### src/rtl/piano_play_ctrl.sv
// rtl/piano_play_ctrl.sv - playback sequencer: score generation, random/saved playback, looping, pause, abort
// Optional pause support is enabled by defining PIANO_PLAY_PAUSE_EN.
module piano_play_ctrl #(
  parameter int NUM_SLOTS = 4,
  parameter int SLOT_W    = (NUM_SLOTS > 1) ? $clog2(NUM_SLOTS) : 1,
  parameter int LOOP_W    = 4
) (
  input  logic                 clk,
  input  logic                 reset,
  input  logic                 s,
  input  logic                 done_gen_score,
  output logic                 do_new_score,
  output logic                 enable_rand,
  input  logic                 play_rand,
  input  logic                 play_save,
  input  logic [SLOT_W-1:0]    save_slot,
  input  logic [NUM_SLOTS-1:0] slot_valid,
  input  logic [LOOP_W-1:0]    loop_count,
  input  logic                 done_audio,
  input  logic                 end_early,
  input  logic                 pause_req,
  input  logic                 resume_req,
  input  logic                 change_score,
  input  logic                 replay,
  output logic                 init_audio,
  output logic                 play_en,
  output logic                 play_src,
  output logic [SLOT_W-1:0]    play_slot,
  output logic [LOOP_W-1:0]    loops_left,
  output logic                 paused,
  output logic                 done,
  output logic                 sel_err
);

`ifdef PIANO_PLAY_PAUSE_EN
  localparam logic PAUSE_EN = 1'b1;
`else
  localparam logic PAUSE_EN = 1'b0;
`endif

  localparam int PAD_W = 1 << SLOT_W;

  typedef enum logic [2:0] {
    S_IDLE,
    S_GEN,
    S_READY,
    S_PLAY,
    S_PAUSE,
    S_DONE
  } state_t;

  state_t              state, next_state;
  logic                src_q, next_src;
  logic [SLOT_W-1:0]   slot_q, next_slot;
  logic [LOOP_W-1:0]   loops_q, next_loops;
  logic                init_q, next_init;
  logic                err_q, next_err;
  logic [PAD_W-1:0]    valid_pad;
  logic                slot_ok;

  // Padding the mask to the full index range folds the bounds check into the lookup.
  always_comb begin
    valid_pad                = '0;
    valid_pad[NUM_SLOTS-1:0] = slot_valid;
    slot_ok                  = valid_pad[save_slot];
  end

  always_ff @(posedge clk) begin
    if (reset) begin
      state   <= S_IDLE;
      src_q   <= 1'b0;
      slot_q  <= '0;
      loops_q <= '0;
      init_q  <= 1'b0;
      err_q   <= 1'b0;
    end else begin
      state   <= next_state;
      src_q   <= next_src;
      slot_q  <= next_slot;
      loops_q <= next_loops;
      init_q  <= next_init;
      err_q   <= next_err;
    end
  end

  always_comb begin
    next_state = state;
    next_src   = src_q;
    next_slot  = slot_q;
    next_loops = loops_q;
    next_init  = 1'b0;
    next_err   = 1'b0;
    case (state)
      S_IDLE: begin
        if (s) next_state = S_GEN;
      end
      S_GEN: begin
        if (done_gen_score) next_state = S_READY;
      end
      S_READY: begin
        if (play_rand) begin
          next_state = S_PLAY;
          next_src   = 1'b0;
          next_loops = loop_count;
          next_init  = 1'b1;
        end else if (play_save) begin
          if (slot_ok) begin
            next_state = S_PLAY;
            next_src   = 1'b1;
            next_slot  = save_slot;
            next_loops = loop_count;
            next_init  = 1'b1;
          end else begin
            next_err = 1'b1;
          end
        end
      end
      S_PLAY: begin
        if (end_early) begin
          next_state = S_DONE;
          next_loops = '0;
        end else if (done_audio) begin
          if (loops_q != '0) begin
            next_loops = loops_q - LOOP_W'(1);
            next_init  = 1'b1;
          end else begin
            next_state = S_DONE;
          end
        end else if (PAUSE_EN && pause_req) begin
          next_state = S_PAUSE;
        end
      end
      S_PAUSE: begin
        if (end_early) begin
          next_state = S_DONE;
          next_loops = '0;
        end else if (resume_req) begin
          next_state = S_PLAY;
        end
      end
      S_DONE: begin
        if (change_score) begin
          next_state = S_GEN;
        end else if (replay) begin
          next_state = S_PLAY;
          next_loops = loop_count;
          next_init  = 1'b1;
        end else if (play_rand) begin
          next_state = S_PLAY;
          next_src   = 1'b0;
          next_loops = loop_count;
          next_init  = 1'b1;
        end else if (play_save) begin
          if (slot_ok) begin
            next_state = S_PLAY;
            next_src   = 1'b1;
            next_slot  = save_slot;
            next_loops = loop_count;
            next_init  = 1'b1;
          end else begin
            next_err = 1'b1;
          end
        end
      end
      default: next_state = S_IDLE;
    endcase
  end

  assign do_new_score = (state == S_GEN);
  assign enable_rand  = (state == S_GEN);
  assign play_en      = (state == S_PLAY);
  assign paused       = PAUSE_EN && (state == S_PAUSE);
  assign done         = (state == S_DONE);
  assign init_audio   = init_q;
  assign sel_err      = err_q;
  assign play_src     = src_q;
  assign play_slot    = slot_q;
  assign loops_left   = loops_q;

endmodule

### config.mk
export PLATFORM = asap7
export DESIGN_NAME = piano_play_ctrl
export DESIGN_NICKNAME = d
export VERILOG_FILES = /design/src/rtl/piano_play_ctrl.sv
export SDC_FILE = /design/constraint.sdc
export NUM_CORES = 1
export LEC_CHECK = 0
export BUFFER_PORTS_ARGS = -buffer_cell BUFx2_ASAP7_75t_R
export CAP_MARGIN = 15
export CELL_PAD_IN_SITES_DETAIL_PLACEMENT = 0
export CELL_PAD_IN_SITES_GLOBAL_PLACEMENT = 1
export CORE_MARGIN = 1
export CORE_UTILIZATION = 36
export CORNER = TC
export CTS_CLUSTER_SIZE = 28
export DETAILED_ROUTE_END_ITERATION = 8
export PLACE_DENSITY_LB_ADDON = 0.1
export REMOVE_ABC_BUFFERS = 1
export SETUP_SLACK_MARGIN = 10.0
export SLEW_MARGIN = 10
export SYNTH_ARGS = -nofsm -noshare
export SYNTH_HDL_FRONTEND = slang
export SYNTH_SLANG_ARGS = --single-unit
### constraint.sdc
# times in ps, capacitances in fF
create_clock -name clk -period 235 [get_ports clk]
set_input_delay 23.5 -clock clk [delete_from_list [all_inputs] [get_ports clk]]
set_output_delay 23.5 -clock clk [all_outputs]
set_load 0.5 [all_outputs]
==> flow_summary_export.csv, run 1 <==
group,metric,value,unit
worst_setup_path,critPathKind,"reg -> out",
die,dieArea,75.3,µm²
worst_setup_path,cp_top_family,"buffers and inverters",
timing,postLayoutSetupSlackWorst,-25.3,ps
clocking,cts_tree,"built",
die,dieWidth,8.68,µm
global_routing,grt_pass1_vias,1577,
timing,rsz0062_at_grt,"yes",
finish,antenna_cells,0,
logic_synthesis,synth_area,16.1,µm²
worst_setup_path,worst-path-buf-inv,5,
logic_synthesis,synth_cell_types,36,
timing,slew_violations,0,
logic_synthesis,ys_ff_latch,12,
place,port_buffers,33,
clocking,cts_buffer_depth,2,
global_routing,grt_pass1_wl,694,µm
logic_synthesis,synth_warnings,1,
global_routing,grt_use_total,0.0713,
logic_synthesis,synth_comb_area_leader,"compound AO/OA/AOI/OAI gates",
clocking,clk_pin_slew_worst_paths,27,ps
worst_setup_path,crit_path_start_kind,"flip-flop",
detailed_routing,vias,1593,
place,dp_hpwl,338,µm
clocking,h-tree-depth,1,
worst_setup_path,slowest_stage,"DFFHQNx1",
logic_synthesis,synthAdderAreaFrac,0,
outcome,status,"complete, but fails checks",
worst_setup_path,timing.rr.start,"state[0]",
worst_setup_path,critPathLaunch,"state[1]",
place,place_congestion,0.498,
timing,min_period_over_period,1.11,
timing,max_freq,3.84,GHz
detailed_routing,wirelength,433,µm
detailed_routing,m3_length,220,µm
logic_synthesis,yosys.area_share.simple,0.295,
detailed_routing,first_pass_iters,2,
die,core_area,43.0,µm²
finish,final_cell_mix,"BUFx3 (35), BUFx2 (33), INVx1 (19), DFFHQNx1 (12)",
timing,hold_viol,0,
finish,drive_gt1_frac,0.549,
die,die_h,8.68,µm
detailed_routing,m2_length,160,µm
power,ir_worst_vdd,0.00370,V
clocking,clkSinkCount,12,
flow_run,maxCapViolCount,0,
detailed_routing,ant_nets,0,
detailed_routing,drtIter0Drc,22,
global_routing,overflow,0,
die,io_pins,36,
worst_setup_path,path_common_cell,"BUFx3",
logic_synthesis,synth_xor_area_frac,0.0300,
finish,syn_to_final_growth,50.7,%
outcome,violations,"setup timing",
clocking,cts_buffers,3,
finish,layout.cells.most_common,"BUFx3",
die,rows,24,
worst_setup_path,worst_ep_required_time,212,ps
clocking,cts-root-buf,"BUFx2",
min_path,hold_path_startpoint,"play_save",
timing,slew-limit-headroom,0.775,
power,leakage,24.1,nW
logic_synthesis,syn_avg_cell_area,0.115,µm²
min_path,hold_path_class,"in -> reg",
logic_synthesis,ys_seq_area_frac,0.218,
detailed_routing,viasPerCell,6.10,
global_routing,grt_max_degree,9,
timing,finalSetupViolations,14,
timing,fin_crit,260,ps
logic_synthesis,synth-compound-area-share,0.351,
clocking,clk_latency,43,ps
detailed_routing,wl_m4,35,µm
power,total_power,0.557,mW
die,initial_core_util,0.373,
worst_setup_path,arrival,237,ps
worst_setup_path,max_stage_delay,70,ps
detailed_routing,wl_per_cell,1.66,µm
worst_setup_path,path_cells,"BUFx3 -> BUFx6f -> OR3x1 -> BUFx3 -> INVx2 -> BUFx3",
timing,skew,3.28,ps
finish,finalNetCount,236,
worst_setup_path,cp-end-kind,"output port",
detailed_routing,drcViolationCount,0,
timing,worst_pin_slew,72.0,ps
power,power_density,23000,nW/µm²
worst_setup_path,path_max_fanout,4,
finish,fin_util,0.562,
logic_synthesis,syn_inst,140,
## layer usage
metal / vias to the layer above / share of wire / global-route usage
M5: 0 / 0.039 / 0.0226
M4: 27 / 0.081 / 0.0216
M6: 0 / 0 / 0
M1: 653 / - / -
M3: 107 / 0.51 / 0.156
M2: 806 / 0.37 / 0.143
M7: - / 0 / 0
## registers in the layout, summed over array words and instances (netlist names)
name	count
loops_left	4
play_slot	2
play_src	1
sel_err	1
init_audio	1
state	3
## cells by family (layout without fill, tap and decap cells)
| group | count (synthesis) | after routing |
|---|---|---|
| AOI/OAI and AO/OA | 44 | 44 |
| buffers and inverters | 29 | 102 |
| and+or+nand+nor | 51 | 51 |
| xor gates and xnor gates | 3 | 3 |
| other | 1 | 1 |
| DFF | 12 | 12 |
## metrics by stage
step / setup TNS (ps) / instance area, µm² / cells / hold WS (ps) / worst slack (ps)
detailed placement: -239 / 21.9 / 242 / 48.3 / -29.1
floorplan: -298 / 15.5 / 134 / 21.6 / -43.5
CTS: -219 / 23.7 / 259 / 4.36 / -24.1
global route: -343 / 24.2 / 261 / 7.25 / -32.6
finish: -233 / 24.2 / 261 / 9.04 / -25.3
global placement: -231 / 21.9 / 242 / 48.3 / -29.2
## cell type report
type | instances | area (µm²)
clock buffer | 4 | 0.335
fill | 243 | 18.9
inverter | 23 | 1.14
multi-input combinational | 98 | 11.1
sequential | 12 | 3.50
tap | 48 | 1.40
tie | 1 | 0.0437
timing repair buffer | 75 | 6.71
## what timing repair did
item / in CTS / in global routing
hold buffers: 1 / 0
resized for setup: 11 / 8
endpoints found under the hold margin: 4 / 0
pin swaps: 12 / 7
endpoints found under the setup margin: 15 / 16
setup buffers: 12 / 4
## power breakdown
group          total, mW  switching (mW)  internal, mW
registers          0.107          0.0156        0.0914
logic              0.406           0.170         0.236
clock network     0.0441          0.0232        0.0209
total              0.557           0.209         0.348
## worst paths after layout
path | end | slack (ps) | depth (start not counted)
setup reg to reg | state[0] | -25 | 8
hold / removal | sel_err | 9 | 2
hold reg to reg | loops_left[2] | 79 | 2
setup / recovery | play_en | -25 | 6
## cells in the mapped netlist
master    number  area share
NAND2x1       10       0.054
XOR2x2         1       0.010
AND5x1         1      0.0073
AOI221x1       5       0.064
OA33x2         1      0.0091
BUFx2          3       0.014
AND2x2         9       0.049
NOR2x1         3       0.016
XNOR2x2        2       0.020
AO22x1         2       0.016
OAI21x1        4       0.029
OR2x2          1      0.0054
OR4x1          7       0.045
OR4x2          1      0.0073
OA21x2         7       0.045
AO211x2        1       0.015
AOI22x1        1      0.0091
TIELOx1        1      0.0027
OA22x2         1      0.0091
AND4x2         1      0.0073
AO221x1        2       0.018
INVx5          1      0.0064
BUFx6f         1      0.0091
OR5x1          1      0.0073
BUFx3          2       0.011
OA211x2        5       0.036
INVx2          1      0.0036
AOI211x1       3       0.033
AND4x1         4       0.025
AO21x1        10       0.054
INVx3          1      0.0045
INVx1         20       0.054
AOI21x1        2       0.015
DFFHQNx1      12        0.22
OR3x1          5       0.027
AND3x1         8       0.044
(Power assumes the default switching activity.)
==> run 2: changes to the inputs <==
--- a/config.mk
+++ b/config.mk
@@ -9,6 +9,7 @@
 export CAP_MARGIN = 15
 export CELL_PAD_IN_SITES_DETAIL_PLACEMENT = 0
 export CELL_PAD_IN_SITES_GLOBAL_PLACEMENT = 1
+export CORE_ASPECT_RATIO = 1.75
 export CORE_MARGIN = 1
 export CORE_UTILIZATION = 36
 export CORNER = TC
==> run 2 against run 1 <==
  * The run still ends with setup timing unresolved
  * First-iteration DRC count increased by 45%
  * Critical path depth unchanged
  * Clock power decreased by 26%
  * Maximum frequency increased by 1.3%
  * Sequential share of layout area increased by 0.58 points
  * Final cell count increased by 1.1%
  * Clock skew decreased by 0.33 ps
  * Via count decreased by 1.1%
  * Worst setup slack improved by 3.4 ps
  * Utilization decreased by 2.0 points
  * Critical endpoint is now play_slot[1]
  * Largest cell class unchanged
  * Largest power group unchanged
==> flow_summary_export.csv, run 2 (synthesized netlist as in run 1, its figures left out) <==
group,metric,value,unit
outcome,status,"complete, but fails checks",
outcome,violations,"setup timing",
timing,slew_violations,0,
min_path,hold_path_startpoint,"reset",
worst_setup_path,worst-path-buf-inv,1,
timing,postLayoutSetupSlackWorst,-21.9,ps
finish,drive_gt1_frac,0.530,
clocking,cts_buffer_depth,2,
global_routing,grt_pass1_vias,1642,
worst_setup_path,worst_ep_required_time,264,ps
worst_setup_path,timing.rr.start,"state[1]",
detailed_routing,drtIter0Drc,32,
clocking,h-tree-depth,1,
die,rows,32,
finish,layout.cells.most_common,"BUFx2",
timing,finalSetupViolations,14,
die,die_h,10.8,µm
place,dp_slack,-28.4,ps
detailed_routing,vias,1576,
finish,multiInputGateArea,11.0,µm²
finish,finalNetCount,224,
clocking,cts_buffers,3,
global_routing,grt_use_total,0.0686,
timing,min_period_over_period,1.09,
worst_setup_path,max_stage_delay,68,ps
global_routing,grt_pass1_wl,693,µm
clocking,cts-root-buf,"BUFx2",
worst_setup_path,critPathLaunch,"state[1]",
power,leakage,22.1,nW
timing,rsz0062_at_grt,"yes",
die,dieWidth,7.05,µm
die,core_area,42.9,µm²
worst_setup_path,cp_top_family,"simple AND/OR/NAND/NOR gates",
detailed_routing,wirelength,418,µm
place,dp_hpwl,350,µm
clocking,clk_pin_slew_worst_paths,23,ps
detailed_routing,ant_nets,0,
global_routing,grt_max_degree,9,
power,ir_worst_vdd,0.00730,V
worst_setup_path,slowest_stage,"DFFHQNx1",
detailed_routing,drcViolationCount,0,
finish,syn_to_final_growth,44.9,%
clocking,cts_tree,"built",
flow_run,maxCapViolCount,0,
die,io_pins,36,
clocking,clk_latency,41,ps
clocking,ctsHoldBuffers,0,
place,place_congestion,0.514,
place,port_buffers,33,
detailed_routing,viasPerCell,5.97,
worst_setup_path,path_cells,"BUFx3 -> OR3x1 -> OA21x2 -> OR4x1 -> NAND2x1 -> OA211x2",
timing,skew,2.95,ps
power,total_power,0.495,mW
worst_setup_path,cp-end-kind,"flip-flop",
timing,worst_pin_slew,56.8,ps
min_path,hold_path_class,"in -> reg",
finish,antenna_cells,0,
finish,n_fill_cell,261,
die,initial_core_util,0.374,
worst_setup_path,crit_path_start_kind,"flip-flop",
timing,worst_hold_slack,1.54,ps
die,dieArea,76.3,µm²
worst_setup_path,arrival,286,ps
finish,regArea,3.50,µm²
timing,slew-limit-headroom,0.822,
global_routing,overflow,0,
detailed_routing,wl_per_cell,1.58,µm
timing,fin_crit,257,ps
worst_setup_path,path_max_fanout,6,
worst_setup_path,critPathKind,"reg -> reg",
timing,max_freq,3.89,GHz
detailed_routing,first_pass_iters,2,
clocking,clkSinkCount,12,
finish,final_cell_mix,"BUFx2 (34), BUFx3 (25), INVx1 (18), DFFHQNx1 (12)",
timing,hold_viol,0,
finish,largest_reg_flops,4,
power,power_density,21300,nW/µm²
## run 2: changes by cell type in the layout (fill, tap and decap cells not counted), moves of 2 or more
| cell | change |
|---|---|
| NAND2x1 | -2 |
| NAND2x2 | +2 |
| BUFx3 | -10 |
| BUFx6f | -3 |
## run 2: worst register-to-register path, delay by kind of cell, from the launching register on
kind,cells,stage delay [ps]
AND/OR/NAND/NOR,3,96
AO/OA/AOI/OAI,2,49
flip-flops,1,68
buffers and inverters,1,33
## run 2: layout make-up
| type | count | area share |
|---|---|---|
| Clock buffer | 3 | 0.00940 |
| Inverter | 23 | 0.0489 |
| Multi-Input combinational cell | 98 | 0.474 |
| Sequential cell | 12 | 0.150 |
| Tap cell | 64 | 0.0803 |
| Tie cell | 1 | 0.00188 |
| Timing Repair Buffer | 63 | 0.235 |
## run 2: per-layer routing
| metal | part of all wire | vias to the layer above | GRT usage | routed length, µm |
|---|---|---|---|---|
| M1 | - | 628 | - | - |
| M2 | 0.31 | 857 | 0.115 | 129 |
| M3 | 0.57 | 73 | 0.164 | 239 |
| M4 | 0.081 | 18 | 0.0245 | 34 |
| M5 | 0.036 | 0 | 0.0235 | 15 |
| M6 | 0 | 0 | 0 | 0 |
| M7 | 0 | - | 0 | 0 |
## run 2: power breakdown
| part | total, mW | internal (mW) | switching, mW | leakage [nW] |
|---|---|---|---|---|
| Sequential | 0.107 | 0.0915 | 0.0156 | 2.67 |
| Clock | 0.0326 | 0.0132 | 0.0194 | 0.205 |
| Combinational | 0.355 | 0.193 | 0.162 | 19.2 |
| Total | 0.495 | 0.298 | 0.197 | 22.1 |
## run 2: path summary, 6_finish.rpt
kind	cells after the start	slack, ps	endpoint
hold reg to reg	2	80	loops_left[2]
setup / recovery	6	-22	play_slot[1]
setup reg to reg	6	-22	play_slot[1]
hold / removal	2	2	loops_left[2]
## run 2: stage by stage
step,cells,util,cell area [µm²],TNS [ps]
floorplan,134,-,15.5,-298
global placement,254,0.509,21.9,-202
detailed placement,254,0.509,21.9,-211
CTS,263,0.534,22.9,-173
global route,264,0.542,23.3,-286
finish,264,0.542,23.3,-197
## run 2: what timing repair did
item | in CTS | in global routing
pin swaps | 10 | 11
endpoints found under the setup margin | 15 | 16
cloned | 0 | 0
resized for setup | 10 | 5
setup buffers | 6 | 1
==> run 3: changes to the inputs <==
--- a/config.mk
+++ b/config.mk
@@ -15,8 +15,7 @@
 export CORNER = TC
 export CTS_CLUSTER_SIZE = 28
 export DETAILED_ROUTE_END_ITERATION = 8
-export PLACE_DENSITY_LB_ADDON = 0.1
-export REMOVE_ABC_BUFFERS = 1
+export PLACE_DENSITY_LB_ADDON = 0.2
 export SETUP_SLACK_MARGIN = 10.0
 export SLEW_MARGIN = 10
 export SYNTH_ARGS = -nofsm -noshare
==> run 3 against run 2 <==
  * The run still ends with setup timing unresolved
  * Clock-buffer cell count is the same
  * Via count shrank 0.95%
  * Global-route usage shrank 0.20 points
  * Hold slack gained 0.60 ps
  * Sequential share of layout area fell by 0.15 points
  * Critical path depth unchanged
  * Final cell count rose by 1.1%
  * Clock skew shrank 0.091 ps
  * Highest routed layer unchanged
==> flow_summary_export.csv, run 3 (synthesized netlist as in run 1, its figures left out) <==
group,metric,value,unit
die,io_pins,36,
clocking,ctsHoldBuffers,0,
finish,layout.cells.most_common,"BUFx2",
finish,fin_util,0.547,
flow_run,maxCapViolCount,0,
clocking,clk_pin_slew_worst_paths,23,ps
timing,rsz0062_at_grt,"yes",
finish,finalNetCount,227,
timing,finalSetupTns,-158,ps
global_routing,grt_pass1_wl,671,µm
timing,slew_violations,0,
worst_setup_path,path_max_fanout,7,
timing,worst_hold_slack,2.14,ps
clocking,cts-root-buf,"BUFx2",
detailed_routing,wl_per_cell,1.57,µm
timing,skew,2.86,ps
worst_setup_path,critPathKind,"reg -> reg",
detailed_routing,wirelength,420,µm
global_routing,grt_pass1_vias,1581,
worst_setup_path,cp-end-kind,"flip-flop",
worst_setup_path,crit_path_start_kind,"flip-flop",
logic_synthesis,syn_nets,162,
min_path,hold_path_class,"in -> reg",
clocking,cts_tree,"built",
die,die_h,10.8,µm
timing,min_period_over_period,1.10,
global_routing,grt_use_total,0.0666,
place,place_congestion,0.536,
place,port_buffers,33,
finish,syn_to_final_growth,46.3,%
worst_setup_path,worst_ep_required_time,265,ps
power,power_density,21100,nW/µm²
power,total_power,0.495,mW
detailed_routing,ant_nets,0,
die,initial_core_util,0.374,
finish,drive_gt1_frac,0.522,
global_routing,overflow,0,
clocking,cts_buffer_depth,2,
die,dieArea,76.3,µm²
timing,max_freq,3.88,GHz
clocking,clk_latency,41,ps
finish,largest_reg_flops,4,
finish,multiInputGateArea,11.1,µm²
finish,antenna_cells,0,
clocking,clkSinkCount,12,
worst_setup_path,arrival,288,ps
timing,slew-limit-headroom,0.821,
worst_setup_path,slowest_stage,"DFFHQNx1",
detailed_routing,viasPerCell,5.85,
outcome,status,"complete, but fails checks",
detailed_routing,drtIter0Drc,11,
power,ir_worst_vdd,0.00712,V
worst_setup_path,max_stage_delay,68,ps
place,dp_hpwl,344,µm
die,dieWidth,7.05,µm
timing,fin_crit,258,ps
finish,final_cell_mix,"BUFx2 (34), BUFx3 (30), INVx1 (20), DFFHQNx1 (12), NAND2x1 (10)",
finish,n_fill_cell,282,
place,dp_slack,-25.5,ps
outcome,violations,"setup timing",
timing,hold_viol,0,
timing,finalSetupViolations,13,
die,core_area,42.9,µm²
timing,postLayoutSetupSlackWorst,-22.8,ps
detailed_routing,drcViolationCount,0,
finish,regArea,3.50,µm²
clocking,h-tree-depth,1,
timing,worst_pin_slew,57.2,ps
die,rows,32,
power,leakage,21.9,nW
global_routing,grt_max_degree,9,
detailed_routing,first_pass_iters,3,
detailed_routing,vias,1561,
worst_setup_path,path_cells,"BUFx3 -> OR3x1 -> OA21x2 -> OR4x1 -> NAND2x1 -> OA211x2",
clocking,cts_buffers,3,
## run 3: cell types whose count changed in the layout (fill, tap and decap cells not counted), sizes merged
cell / before / now
BUF: 66 / 69
## run 3: metal layers
layer	track usage	share of wire	wire length [µm]	vias up
M1	-	-	-	634
M2	0.119	0.33	137	843
M3	0.153	0.56	237	64
M4	0.0217	0.067	28	20
M5	0.0240	0.040	17	0
M6	0	0	0	0
M7	0	0	0	-
## run 3: final cells by class
type	instances	area share
inverter	23	0.0478
tie	1	0.00186
multi-input combinational	98	0.474
clock buffer	3	0.00931
timing repair buffer	66	0.239
sequential	12	0.149
tap	64	0.0795
## run 3: worst paths after layout
path / end / start / depth (start not counted) / slack, ps
worst max-delay path: play_slot[1] / state[1] / 6 / -23
worst max register to register: play_slot[1] / state[1] / 6 / -23
worst min-delay path: loops_left[1] / reset / 2 / 2
worst min register to register: loops_left[0] / loops_left[0] / 2 / 81
## run 3: timing repair
item,CTS,global route
pin swaps,8,16
endpoints found under the setup margin,13,16
resized for setup,11,0
setup buffers,5,3
## run 3: through the flow
step,area (µm²),instances
2_1_floorplan,16.1,140
3_3_place_gp,22.1,256
3_5_place_dp,22.1,256
4_1_cts,23.2,264
5_1_grt,23.5,267
6_report,23.5,267
## run 3: worst max-delay path: cells and delay by family, from the launching register on
family	cells	cell delay (ps)
compound gates	2	49
flops	1	68
simple gates	3	95
buf+inv	1	33
## run 3: where the power goes
| group | internal [mW] | switching, mW |
|---|---|---|
| Sequential | 0.0915 | 0.0150 |
| Combinational | 0.194 | 0.161 |
| Clock | 0.0132 | 0.0200 |
| Total | 0.299 | 0.196 |
